`config.mk`:
```
export PLATFORM = ihp-sg13g2
export DESIGN_NAME = pdatapath_sequencer
export DESIGN_NICKNAME = d
export VERILOG_FILES = /design/src/rtl/pdatapath_sequencer_pkg.sv /design/src/rtl/pdatapath_sequencer_step_edge.sv /design/src/rtl/pdatapath_sequencer.sv
export SDC_FILE = /design/constraint.sdc
export NUM_CORES = 1
export LEC_CHECK = 0
export BUFFER_PORTS_ARGS = -buffer_cell sg13g2_buf_2
export CORE_MARGIN = 24
export CORE_UTILIZATION = 56
export DETAILED_ROUTE_END_ITERATION = 12
export GPL_TIMING_DRIVEN = 1
export PLACE_DENSITY_LB_ADDON = 0.3
export SLEW_MARGIN = 20
export SYNTH_ARGS = -nofsm -noshare
export SYNTH_HDL_FRONTEND = slang
export SYNTH_HIERARCHICAL = 1
export SYNTH_SLANG_ARGS = --single-unit
```
`constraint.sdc`:
```
create_clock -name clk -period 2.1 [get_ports clk]
set_input_delay 0.42 -clock clk [delete_from_list [all_inputs] [get_ports clk]]
set_output_delay 0.42 -clock clk [all_outputs]
set_load 0.02 [all_outputs]
```
`src/rtl/pdatapath_sequencer_pkg.sv`:
```
// Shared definitions for the multi-cycle datapath sequencer: state encoding
// (visible on the state port for VIO) and default constants.
package pdatapath_sequencer_pkg;

   // Instruction phase encoding, fixed so external debug tools can decode it.
   typedef enum logic [2:0] {
      S_IDLE      = 3'd0,
      S_FETCH     = 3'd1,
      S_DECODE    = 3'd2,
      S_EXECUTE   = 3'd3,
      S_WRITEBACK = 3'd4,
      S_HALT      = 3'd5
   } seq_state_t;

   // Opcode that parks the machine in HALT until reset.
   localparam logic [3:0] HALT_OPCODE_DEFAULT = 4'hF;

   // Width of the EXECUTE settling counter (supports 0..15 extra cycles).
   localparam int WAIT_W = 4;

endpackage

```
`src/rtl/pdatapath_sequencer_step_edge.sv`:
```
// Step button edge detector with a one-deep pending request flag.
// An edge seen while the sequencer is busy is remembered once; further
// edges before it is consumed are dropped.
module pdatapath_sequencer_step_edge (
   input  logic i_clk,
   input  logic i_rst,
   input  logic i_step,
   input  logic i_in_idle,
   input  logic i_consume,
   input  logic i_clear,
   output logic o_edge,
   output logic o_pending
);

   logic r_step_q;
   logic r_pending;

   assign o_edge    = i_step & ~r_step_q;
   assign o_pending = r_pending;

   // Track the previous button level; reset loads the live level so a
   // button held through reset does not count as a press.
   always_ff @(posedge i_clk) begin
      r_step_q <= i_step;
   end

   // Pending flag: set by an edge outside IDLE, cleared on consume or HALT.
   always_ff @(posedge i_clk) begin
      if (i_rst || i_clear) begin
         r_pending <= 1'b0;
      end else if (i_consume) begin
         r_pending <= 1'b0;
      end else if (o_edge && !i_in_idle) begin
         r_pending <= 1'b1;
      end
   end

endmodule

```
`src/rtl/pdatapath_sequencer.sv`:
```
// Multi-cycle control sequencer for the 8-bit MIPS datapath. Issues one-cycle
// enable strobes per instruction phase on the board clock; supports
// single-step, free-run, a PC breakpoint and a HALT opcode.
// Handshake: there is no valid/ready pair; every strobe is a single-cycle
// registered pulse that the datapath must act on in the cycle it is high.
module pdatapath_sequencer
   import pdatapath_sequencer_pkg::*;
#(
   parameter int         PC_W        = 8,
   parameter int         CNT_W       = 16,
   parameter logic [3:0] HALT_OPCODE = HALT_OPCODE_DEFAULT,
   parameter int         EXEC_WAIT   = 0
) (
   input  logic             clk,
   input  logic             rst,
   input  logic             step_in,
   input  logic             run_in,
   input  logic             bp_en,
   input  logic [PC_W-1:0]  bp_addr,
   input  logic [PC_W-1:0]  pc,
   input  logic [3:0]       opcode,
   input  logic             reg_write_in,
   input  logic             mem_write_in,
   output logic             imem_en,
   output logic             pc_inc,
   output logic             rf_wr_en,
   output logic             dmem_we,
   output logic [2:0]       state,
   output logic             busy,
   output logic             halted,
   output logic             bp_hit,
   output logic [CNT_W-1:0] instr_count
);

   localparam logic [WAIT_W-1:0] WAIT_LOAD = WAIT_W'(EXEC_WAIT);

   seq_state_t        r_state;
   logic [WAIT_W-1:0] r_wait;
   logic [CNT_W-1:0]  r_instr_count;
   logic              r_imem_en;
   logic              r_pc_inc;
   logic              r_rf_wr_en;
   logic              r_dmem_we;
   logic              r_busy;
   logic              r_halted;
   logic              r_bp_hit;

   logic w_in_idle;
   logic w_step_edge;
   logic w_step_pending;
   logic w_step_go;
   logic w_in_halt;

   assign w_in_idle = (r_state == S_IDLE);
   assign w_in_halt = (r_state == S_HALT);
   assign w_step_go = w_in_idle & (w_step_edge | w_step_pending);

   pdatapath_sequencer_step_edge u_step_edge (
      .i_clk     (clk),
      .i_rst     (rst),
      .i_step    (step_in),
      .i_in_idle (w_in_idle),
      .i_consume (w_step_go),
      .i_clear   (w_in_halt),
      .o_edge    (w_step_edge),
      .o_pending (w_step_pending)
   );

   // Phase FSM with registered strobes, wait counter and retired counter.
   always_ff @(posedge clk) begin
      if (rst) begin
         r_state       <= S_IDLE;
         r_wait        <= '0;
         r_instr_count <= '0;
         r_imem_en     <= 1'b0;
         r_pc_inc      <= 1'b0;
         r_rf_wr_en    <= 1'b0;
         r_dmem_we     <= 1'b0;
         r_busy        <= 1'b0;
         r_halted      <= 1'b0;
         r_bp_hit      <= 1'b0;
      end else begin
         r_imem_en  <= 1'b0;
         r_pc_inc   <= 1'b0;
         r_rf_wr_en <= 1'b0;
         r_dmem_we  <= 1'b0;
         case (r_state)
            S_IDLE: begin
               // A step always wins over run and releases a breakpoint stop.
               if (w_step_go) begin
                  r_state   <= S_FETCH;
                  r_imem_en <= 1'b1;
                  r_busy    <= 1'b1;
                  r_bp_hit  <= 1'b0;
               end else if (run_in && !r_bp_hit) begin
                  if (bp_en && (pc == bp_addr)) begin
                     r_bp_hit <= 1'b1;
                  end else begin
                     r_state   <= S_FETCH;
                     r_imem_en <= 1'b1;
                     r_busy    <= 1'b1;
                  end
               end
            end
            S_FETCH: begin
               // BRAM read in flight; instruction word valid next cycle.
               r_state <= S_DECODE;
            end
            S_DECODE: begin
               if (opcode == HALT_OPCODE) begin
                  r_state  <= S_HALT;
                  r_busy   <= 1'b0;
                  r_halted <= 1'b1;
               end else begin
                  r_state <= S_EXECUTE;
                  r_wait  <= WAIT_LOAD;
               end
            end
            S_EXECUTE: begin
               // Decoder outputs are stable since DECODE, so the write
               // strobes can be captured here for the WRITEBACK cycle.
               if (r_wait != '0) begin
                  r_wait <= r_wait - 1'b1;
               end else begin
                  r_state    <= S_WRITEBACK;
                  r_pc_inc   <= 1'b1;
                  r_rf_wr_en <= reg_write_in;
                  r_dmem_we  <= mem_write_in;
               end
            end
            S_WRITEBACK: begin
               r_state <= S_IDLE;
               r_busy  <= 1'b0;
               if (r_instr_count != {CNT_W{1'b1}}) begin
                  r_instr_count <= r_instr_count + 1'b1;
               end
            end
            S_HALT: begin
               r_state <= S_HALT;
            end
            default: begin
               r_state <= S_IDLE;
               r_busy  <= 1'b0;
            end
         endcase
      end
   end

   assign imem_en     = r_imem_en;
   assign pc_inc      = r_pc_inc;
   assign rf_wr_en    = r_rf_wr_en;
   assign dmem_we     = r_dmem_we;
   assign state       = r_state;
   assign busy        = r_busy;
   assign halted      = r_halted;
   assign bp_hit      = r_bp_hit;
   assign instr_count = r_instr_count;

endmodule

```
==> impl_metrics.env, run 1 <==
export IMPL_p_seq_frac=0.682
export IMPL_n_antenna_cell=0
export IMPL_ys_seq_area_frac=0.516
export IMPL_r2r_cells=5
export IMPL_port_buffers=52
export IMPL_final_cells=275
export IMPL_grt_usage=0.0559
export IMPL_holdWs_ns=0.280
export IMPL_run_status="completed"
export IMPL_finalPower_mw=1.25
export IMPL_yosys_warnings=4
export IMPL_final_nets=304
export IMPL_end_kind="flop"
export IMPL_cap_violations=0
export IMPL_leakage_nw=87.4
export IMPL_synth_area_per_cell_um2=16.6
export IMPL_p_int_mw=1.05
export IMPL_syn_area_mm2=0.00304
export IMPL_power_density_mw_per_mm2=322
export IMPL_p_sw_frac=0.161
export IMPL_insertion_delay_ns=0.22
export IMPL_final_hold_viol_count=0
export IMPL_drt_wl_total_mm=5.66
export IMPL_netlist_area_leader_share=0.516
export IMPL_worst_slack_ns=0.699
export IMPL_detail_route_antenna_nets=0
export IMPL_yosysMostFrequentCell="dfrbpq_1"
export IMPL_rows=18
export IMPL_die_area_mm2=0.0148
export IMPL_initial_utilization=0.608
export IMPL_path_class="reg2reg"
export IMPL_grt_overflow=0
export IMPL_grt_pass1_wl_mm=8.82
export IMPL_nWellTaps=0
export IMPL_p_switching_uw=201
export IMPL_cts_sinks=32
export IMPL_clkPwrFrac=0.231
export IMPL_syn2layout_area_growth_pct=27.2
export IMPL_root_buffer="buf_4"
export IMPL_post_drt_via_cell_ratio=5.16
export IMPL_tightest_slew_ns=0.360
export IMPL_fin_crit_ns=1.40
export IMPL_dp_cells=266
export IMPL_place_congestion=0.571
export IMPL_crit_path_cell_trace="and4_2 -> nand4_1 -> nor3_2 -> mux2_2 -> nor2_1"
export IMPL_cp_max_fo=7
export IMPL_hold_depth=2
export IMPL_cts_tree="built"
export IMPL_worstHoldEndpoint="halted"
export IMPL_rr_startpoint="instr_count[0]"
export IMPL_dp_hpwl_mm=4.65
export IMPL_slew_headroom=0.856
export IMPL_slew_viol_final=0
export IMPL_worstPathRequired_ns=2.19
export IMPL_wire_per_inst_um=20.6
export IMPL_clock_skew_ns=0.00462
export IMPL_cts_buffer_depth=2
export IMPL_post_cts_setup_buffers=0
export IMPL_h_tree_depth=3
export IMPL_synth_area_leader_cell="dfrbpq_1"
export IMPL_synth_seq_cells=32
export IMPL_antenna_found_initial=0
export IMPL_startpoint_type="flop"
export IMPL_finalSetupViolCount=0
export IMPL_cts_resized=0
export IMPL_drt_drc_violations_left=0
export IMPL_worstHoldStart="halted"
export IMPL_rr_endpoint="instr_count[13]"
export IMPL_p_comb_frac=0.087
export IMPL_numCtsBuffers=9
export IMPL_cp_data_arrival_time_ns=1.49
export IMPL_hold_buffers=0
export IMPL_yosys_top_cells_area="dfrbpq_1, a21oi_1, nor2_1"
export IMPL_drv_fanout=0
export IMPL_grt_max_degree=9
export IMPL_grt_pass1_vias=1471
export IMPL_r2r_setup_slack_ns=0.70
export IMPL_min_path_type="reg2reg"
export IMPL_core_area_mm2=0.00500
export IMPL_drt_iter0_markers=92
export IMPL_drt_pass1_iter_count=4
export IMPL_synth_ff_type="dfrbpq_1"
export IMPL_die_w_um=122
export IMPL_dieHeight_um=122
export IMPL_fin_crit_sh=0.667
export IMPL_synthCells=183
export IMPL_rsz0062_at_grt="no"
export IMPL_synth_commonest_cells="dfrbpq_1, nor2_1, a21oi_1"
export IMPL_io_pins=53
export IMPL_drive_gt1_frac=0.255
export IMPL_clk_pin_slew_ns=0.04
export IMPL_max_stage_delay_ns=0.33
export IMPL_fmaxAchievable_mhz=714
export IMPL_vias=1419
export IMPL_cpMaxStageDelayCell="nand4_1"
export IMPL_synth_distinct_cells=30
export IMPL_post_place_ws_ns=0.733
export IMPL_tns_ns=0
export IMPL_vdd_drop_max_uv=1810
[worst max path at each step]
stage	from	to	slack, ns
6_report	instr_count[0]	instr_count[13]	0.70
5_1_grt	instr_count[0]	instr_count[13]	0.61
4_1_cts	instr_count[0]	instr_count[13]	0.71
3_5_place_dp	instr_count[0]	instr_count[13]	0.73
3_3_place_gp	instr_count[0]	instr_count[13]	0.76
2_1_floorplan	instr_count[0]	instr_count[13]	0.81
[routing by layer]
| layer | track usage | wire [um] | vias to the layer above |
|---|---|---|---|
| Metal3 | 0.0925 | 2630 | 27 |
| Metal4 | 0 | 118 | 0 |
| Metal1 | - | - | 811 |
| Metal5 | 0 | 0 | - |
| Metal2 | 0.136 | 2920 | 581 |
[critical path: cells and delay by family, from the launching register on]
family	cells	cell delay, ns
flops	1	0.24
simple gates	4	0.82
mux	1	0.22
[cell families after synthesis]
| logic type | after synthesis | synth area share |
|---|---|---|
| compound gates | 25 | 0.0818 |
| xor+xnor | 15 | 0.0716 |
| buf+inv | 17 | 0.0346 |
| flops | 32 | 0.516 |
| mux | 2 | 0.0131 |
| other cells | 2 | 0.00478 |
| simple gates | 90 | 0.278 |
[state kept, by name, indices dropped and copies added (netlist names)]
signal / cells
bp_hit: 1
pc_inc: 1
u_step_edge/o_pending: 1
u_step_edge/r_step_q: 1
r_wait: 4
state: 3
instr_count: 16
halted: 1
dmem_we: 1
busy: 1
rf_wr_en: 1
imem_en: 1
[power groups by stage]
stage	logic [mW]	registers [mW]	clock network (mW)
5_1_grt	0.122	0.851	0.316
3_5_place_dp	0.107	0.859	0
2_1_floorplan	0.0595	0.864	0
3_3_place_gp	0.106	0.858	0
4_1_cts	0.107	0.850	0.295
6_report	0.108	0.850	0.288
[through the flow]
stage	instance area, um2	util
global route	3860	0.773
detailed placement	3730	0.747
CTS	3860	0.773
floorplan	3260	-
finish	3860	0.773
global placement	3730	0.747
[layout make-up]
| class | instances | area [um2] |
|---|---|---|
| clock buffer | 9 | 131 |
| sequential | 32 | 1570 |
| timing repair buffer | 59 | 523 |
| fill | 242 | 1130 |
| inverter | 11 | 59.9 |
| multi-input combinational | 132 | 1350 |
| tie | 32 | 232 |
[placed cells by master (no fill, tap or decap), drive strengths merged]
master and instances:
xnor2 8, and4 2, nor4 6, dfrbpq 32
buf 68, nand2b 2, mux2 2, nand3 8
nand4 6, or2 1, a21o 2, nand2 11
nor2 20, nor2b 7, a21oi 18, a221oi 1
xor2 7, a22oi 2, and2 6, inv 11
and3 3, nor3 18, tiehi 32, o21ai 2
Note: power is estimated with default switching activity, not from simulation.
==> run 2: changes to the inputs <==
CORE_UTILIZATION = 52   (was 56)
clock period = 1.3 ns   (was 2.1 ns; I/O delays follow)
==> impl_metrics.env, run 2 (same netlist as run 1, synthesis figures left out) <==
export IMPL_run_status="completed"
export IMPL_slew_headroom=0.883
export IMPL_insertion_delay_ns=0.22
export IMPL_slew_viol_final=0
export IMPL_vias=1465
export IMPL_grt_pass1_wl_mm=9.60
export IMPL_grt_max_degree=9
export IMPL_layout_commonest_cell="buf_2"
export IMPL_drive_gt1_frac=0.253
export IMPL_grt_pass1_vias=1555
export IMPL_fin_crit_ns=1.20
export IMPL_numCtsBuffers=9
export IMPL_port_buffers=52
export IMPL_final_hold_viol_count=0
export IMPL_post_drt_via_cell_ratio=5.14
export IMPL_cap_violations=0
export IMPL_wire_per_inst_um=21.3
export IMPL_cts_buffer_depth=2
export IMPL_fin_crit_sh=0.925
export IMPL_min_path_type="in2reg"
export IMPL_cts_sinks=32
export IMPL_die_area_mm2=0.0155
export IMPL_cp_data_arrival_time_ns=1.30
export IMPL_dp_hpwl_mm=4.92
export IMPL_core_area_mm2=0.00548
export IMPL_detail_route_antenna_nets=0
export IMPL_drt_pass1_iter_count=4
export IMPL_fill_cells=282
export IMPL_drt_drc_violations_left=0
export IMPL_wl_metal3_mm=2.78
export IMPL_dr_wl_metal4_um=202
export IMPL_drt_iter0_markers=106
export IMPL_grt_usage=0.0567
export IMPL_final_nets=314
export IMPL_syn2layout_area_growth_pct=30.1
export IMPL_vdd_drop_max_uv=6380
export IMPL_h_tree_depth=3
export IMPL_nWellTaps=0
export IMPL_startpoint_type="flop"
export IMPL_dieHeight_um=124
export IMPL_drv_fanout=0
export IMPL_worstPathRequired_ns=1.40
export IMPL_clk_pin_slew_ns=0.04
export IMPL_cp_max_fo=6
export IMPL_n_antenna_cell=0
export IMPL_grt_overflow=0
export IMPL_leakage_nw=111
export IMPL_worst_slack_ns=0.0970
export IMPL_finalSetupViolCount=0
export IMPL_mostFrequentLayoutCells="buf_2, dfrbpq_1, tiehi, nor2_1, a21oi_1"
export IMPL_root_buffer="buf_4"
export IMPL_fmaxAchievable_mhz=831
export IMPL_io_pins=53
export IMPL_path_class="reg2reg"
export IMPL_initial_utilization=0.554
export IMPL_end_kind="flop"
export IMPL_power_density_mw_per_mm2=512
export IMPL_post_place_ws_ns=0.0325
export IMPL_place_congestion=0.566
export IMPL_rows=19
export IMPL_holdWs_ns=0.135
export IMPL_tightest_slew_ns=0.293
export IMPL_antenna_found_initial=0
export IMPL_metal2_length_mm=3.10
export IMPL_largest_register_ffs=16
export IMPL_cts_tree="built"
export IMPL_drt_wl_total_mm=6.08
export IMPL_clock_skew_ns=0.00331
export IMPL_die_w_um=124
-- run 2: stage by stage --
step           setup TNS [ns]  power (mW)  instances   util  cell area (um2)
6_report                    0        2.03        285  0.722             3960
5_1_grt              -0.00221        2.11        285  0.722             3960
4_1_cts                     0        2.04        282  0.714             3920
3_5_place_dp                0        1.57        273  0.691             3780
3_3_place_gp                0        1.56        273  0.691             3780
2_1_floorplan               0        1.49        213      -             3260
-- run 2: report_power, final --
group          internal (mW)  switching (mW)  total, mW
registers               1.36          0.0117       1.37
clock network          0.252           0.219      0.472
logic                 0.0789           0.104      0.183
total                   1.69           0.335       2.03
-- run 2: timing repair --
| action | 4_1_cts | 5_1_grt |
|---|---|---|
| setup endpoints to repair | 0 | 8 |
| setup buffers | 0 | 3 |
| gates resized for setup | 0 | 1 |
| hold buffers | 0 | 0 |
-- run 2: worst max-delay path: stages (launching register included) --
cell and delay, ns:
dfrbpq_1 0.22, and4_2 0.22, nand4_1 0.14, buf_1 0.16, nor4_1 0.17, xnor2_1 0.13, nor2_1 0.04
-- run 2: worst paths after layout --
path                               from                     to  slack [ns]  depth (start not counted)
setup / recovery         instr_count[2]        instr_count[10]         0.1                          6
hold / removal                  step_in   u_step_edge/r_step_q        0.13                          1
setup reg to reg         instr_count[2]        instr_count[10]         0.1                          6
hold reg to reg   u_step_edge/o_pending  u_step_edge/o_pending        0.29                          2
-- run 2: final cells by class --
type | count | area, um2 | area share
Tie cell | 32 | 232 | 0.0587
Multi-Input combinational cell | 132 | 1360 | 0.344
Timing Repair Buffer | 69 | 602 | 0.152
Clock buffer | 9 | 131 | 0.0330
Sequential cell | 32 | 1570 | 0.396
Inverter | 11 | 59.9 | 0.0151
-- run 2: routing by layer --
metal	up-vias	track usage	share of wire
Metal1	827	-	-
Metal2	603	0.139	0.51
Metal3	35	0.0912	0.46
Metal4	0	0.00208	0.033
Metal5	-	0	0
==> run 3: changes to the inputs <==
--- a/constraint.sdc
+++ b/constraint.sdc
@@ -3,2 +3,2 @@
 set_output_delay 0.26 -clock clk [all_outputs]
-set_load 0.02 [all_outputs]
+set_load 0.1 [all_outputs]
==> impl_metrics.env, run 3 (same netlist as run 1, synthesis figures left out) <==
export IMPL_run_status="completed"
export IMPL_layout_commonest_cell="buf_2"
export IMPL_hold_buffers=0
export IMPL_rr_endpoint="instr_count[13]"
export IMPL_drv_fanout=0
export IMPL_cts_resized=0
export IMPL_die_w_um=124
export IMPL_final_hold_viol_count=0
export IMPL_wire_per_inst_um=21.0
export IMPL_min_path_type="in2reg"
export IMPL_worstHoldStart="step_in"
export IMPL_root_buffer="buf_4"
export IMPL_fin_crit_sh=0.902
export IMPL_slew_viol_final=0
export IMPL_vdd_drop_max_uv=3690
export IMPL_rows=19
export IMPL_clk_pin_slew_ns=0.04
export IMPL_core_area_mm2=0.00548
export IMPL_post_drt_via_cell_ratio=5.15
export IMPL_fin_crit_ns=1.17
export IMPL_r2r_setup_slack_ns=0.13
export IMPL_grt_overflow=0
export IMPL_fmaxAchievable_mhz=853
export IMPL_final_nets=308
export IMPL_place_congestion=0.569
export IMPL_cap_violations=0
export IMPL_tns_ns=0
export IMPL_detail_route_antenna_nets=0
export IMPL_antenna_found_initial=0
export IMPL_final_cells=286
export IMPL_port_buffers=52
export IMPL_r2r_cells=6
export IMPL_die_area_mm2=0.0155
export IMPL_cp_max_fo=7
export IMPL_cts_tree="built"
export IMPL_grt_pass1_wl_mm=9.15
export IMPL_tightest_slew_ns=0.323
export IMPL_drt_pass1_iter_count=4
export IMPL_mostFrequentLayoutCells="buf_2, tiehi, nor2_1, a21oi_1, dfrbpq_2"
export IMPL_end_kind="flop"
export IMPL_post_cts_setup_buffers=0
export IMPL_worstHoldEndpoint="u_step_edge/r_step_q"
export IMPL_holdWs_ns=0.135
export IMPL_hold_depth=1
export IMPL_cts_buffer_depth=2
export IMPL_worstPathRequired_ns=1.40
export IMPL_slew_headroom=0.871
export IMPL_grt_max_degree=9
export IMPL_clock_skew_ns=0.00663
export IMPL_largest_register_ffs=16
export IMPL_dp_cells=270
export IMPL_finalSetupViolCount=0
export IMPL_rr_startpoint="instr_count[0]"
export IMPL_h_tree_depth=3
export IMPL_cts_sinks=32
export IMPL_insertion_delay_ns=0.22
export IMPL_drt_drc_violations_left=0
export IMPL_n_antenna_cell=0
export IMPL_drt_iter0_markers=41
export IMPL_crit_path_start="instr_count[0]"
export IMPL_numCtsBuffers=9
export IMPL_grt_usage=0.0542
export IMPL_path_class="reg2reg"
export IMPL_startpoint_type="flop"
export IMPL_drive_gt1_frac=0.311
export IMPL_initial_utilization=0.554
export IMPL_syn2layout_area_growth_pct=30.9
export IMPL_grt_pass1_vias=1472
export IMPL_io_pins=53
export IMPL_vias=1474
export IMPL_cp_data_arrival_time_ns=1.27
export IMPL_nWellTaps=0
export IMPL_rsz0062_at_grt="no"
export IMPL_leakage_nw=111
export IMPL_power_density_mw_per_mm2=545
export IMPL_dp_hpwl_mm=4.94
export IMPL_drt_wl_total_mm=6.01
export IMPL_dieHeight_um=124
[run 3: how the worst max path moves through the flow]
| stage | slack (ns) | to |
|---|---|---|
| 6_report | 0.13 | instr_count[13] |
| 5_1_grt | 0.03 | instr_count[13] |
| 4_1_cts | 0.09 | instr_count[13] |
| 3_5_place_dp | 0.12 | instr_count[13] |
| 3_3_place_gp | 0.14 | instr_count[13] |
| 2_1_floorplan | -0.08 | instr_count[13] |
[run 3: critical path, stage by stage (launching register included)]
cell	delay (ns)
dfrbpq_2	0.22
and4_2	0.21
nand4_1	0.09
buf_2	0.14
nor3_2	0.13
mux2_2	0.21
nor2_1	0.05
[run 3: cell type report]
cell class	count	area [um2]
Sequential cell	32	1600
Fill cell	277	1500
Multi-Input combinational cell	132	1350
Timing Repair Buffer	63	555
Tie cell	32	232
Clock buffer	16	181
Inverter	11	59.9
[run 3: per-stage QoR]
stage               cell area (um2)  power, mW  setup WS (ns)  utilization
detailed placement             3800       1.63          0.115        0.692
finish                         3980       2.17          0.127        0.726
global placement               3800       1.62          0.141        0.692
global route                   3980       2.25         0.0341        0.726
floorplan                      3290       1.56        -0.0754            -
CTS                            3980       2.18         0.0935        0.726
[run 3: report_power, final]
group,switching (mW),internal [mW]
Combinational,0.159,0.0777
Sequential,0.0122,1.36
Clock,0.240,0.313
[run 3: layer usage]
metal   wire [um]  global-route usage  up-vias
Metal1          -                   -      828
Metal2       3160               0.134      626
Metal3       2750              0.0877       20
Metal4         91                   0        0
Metal5          0                   0        -
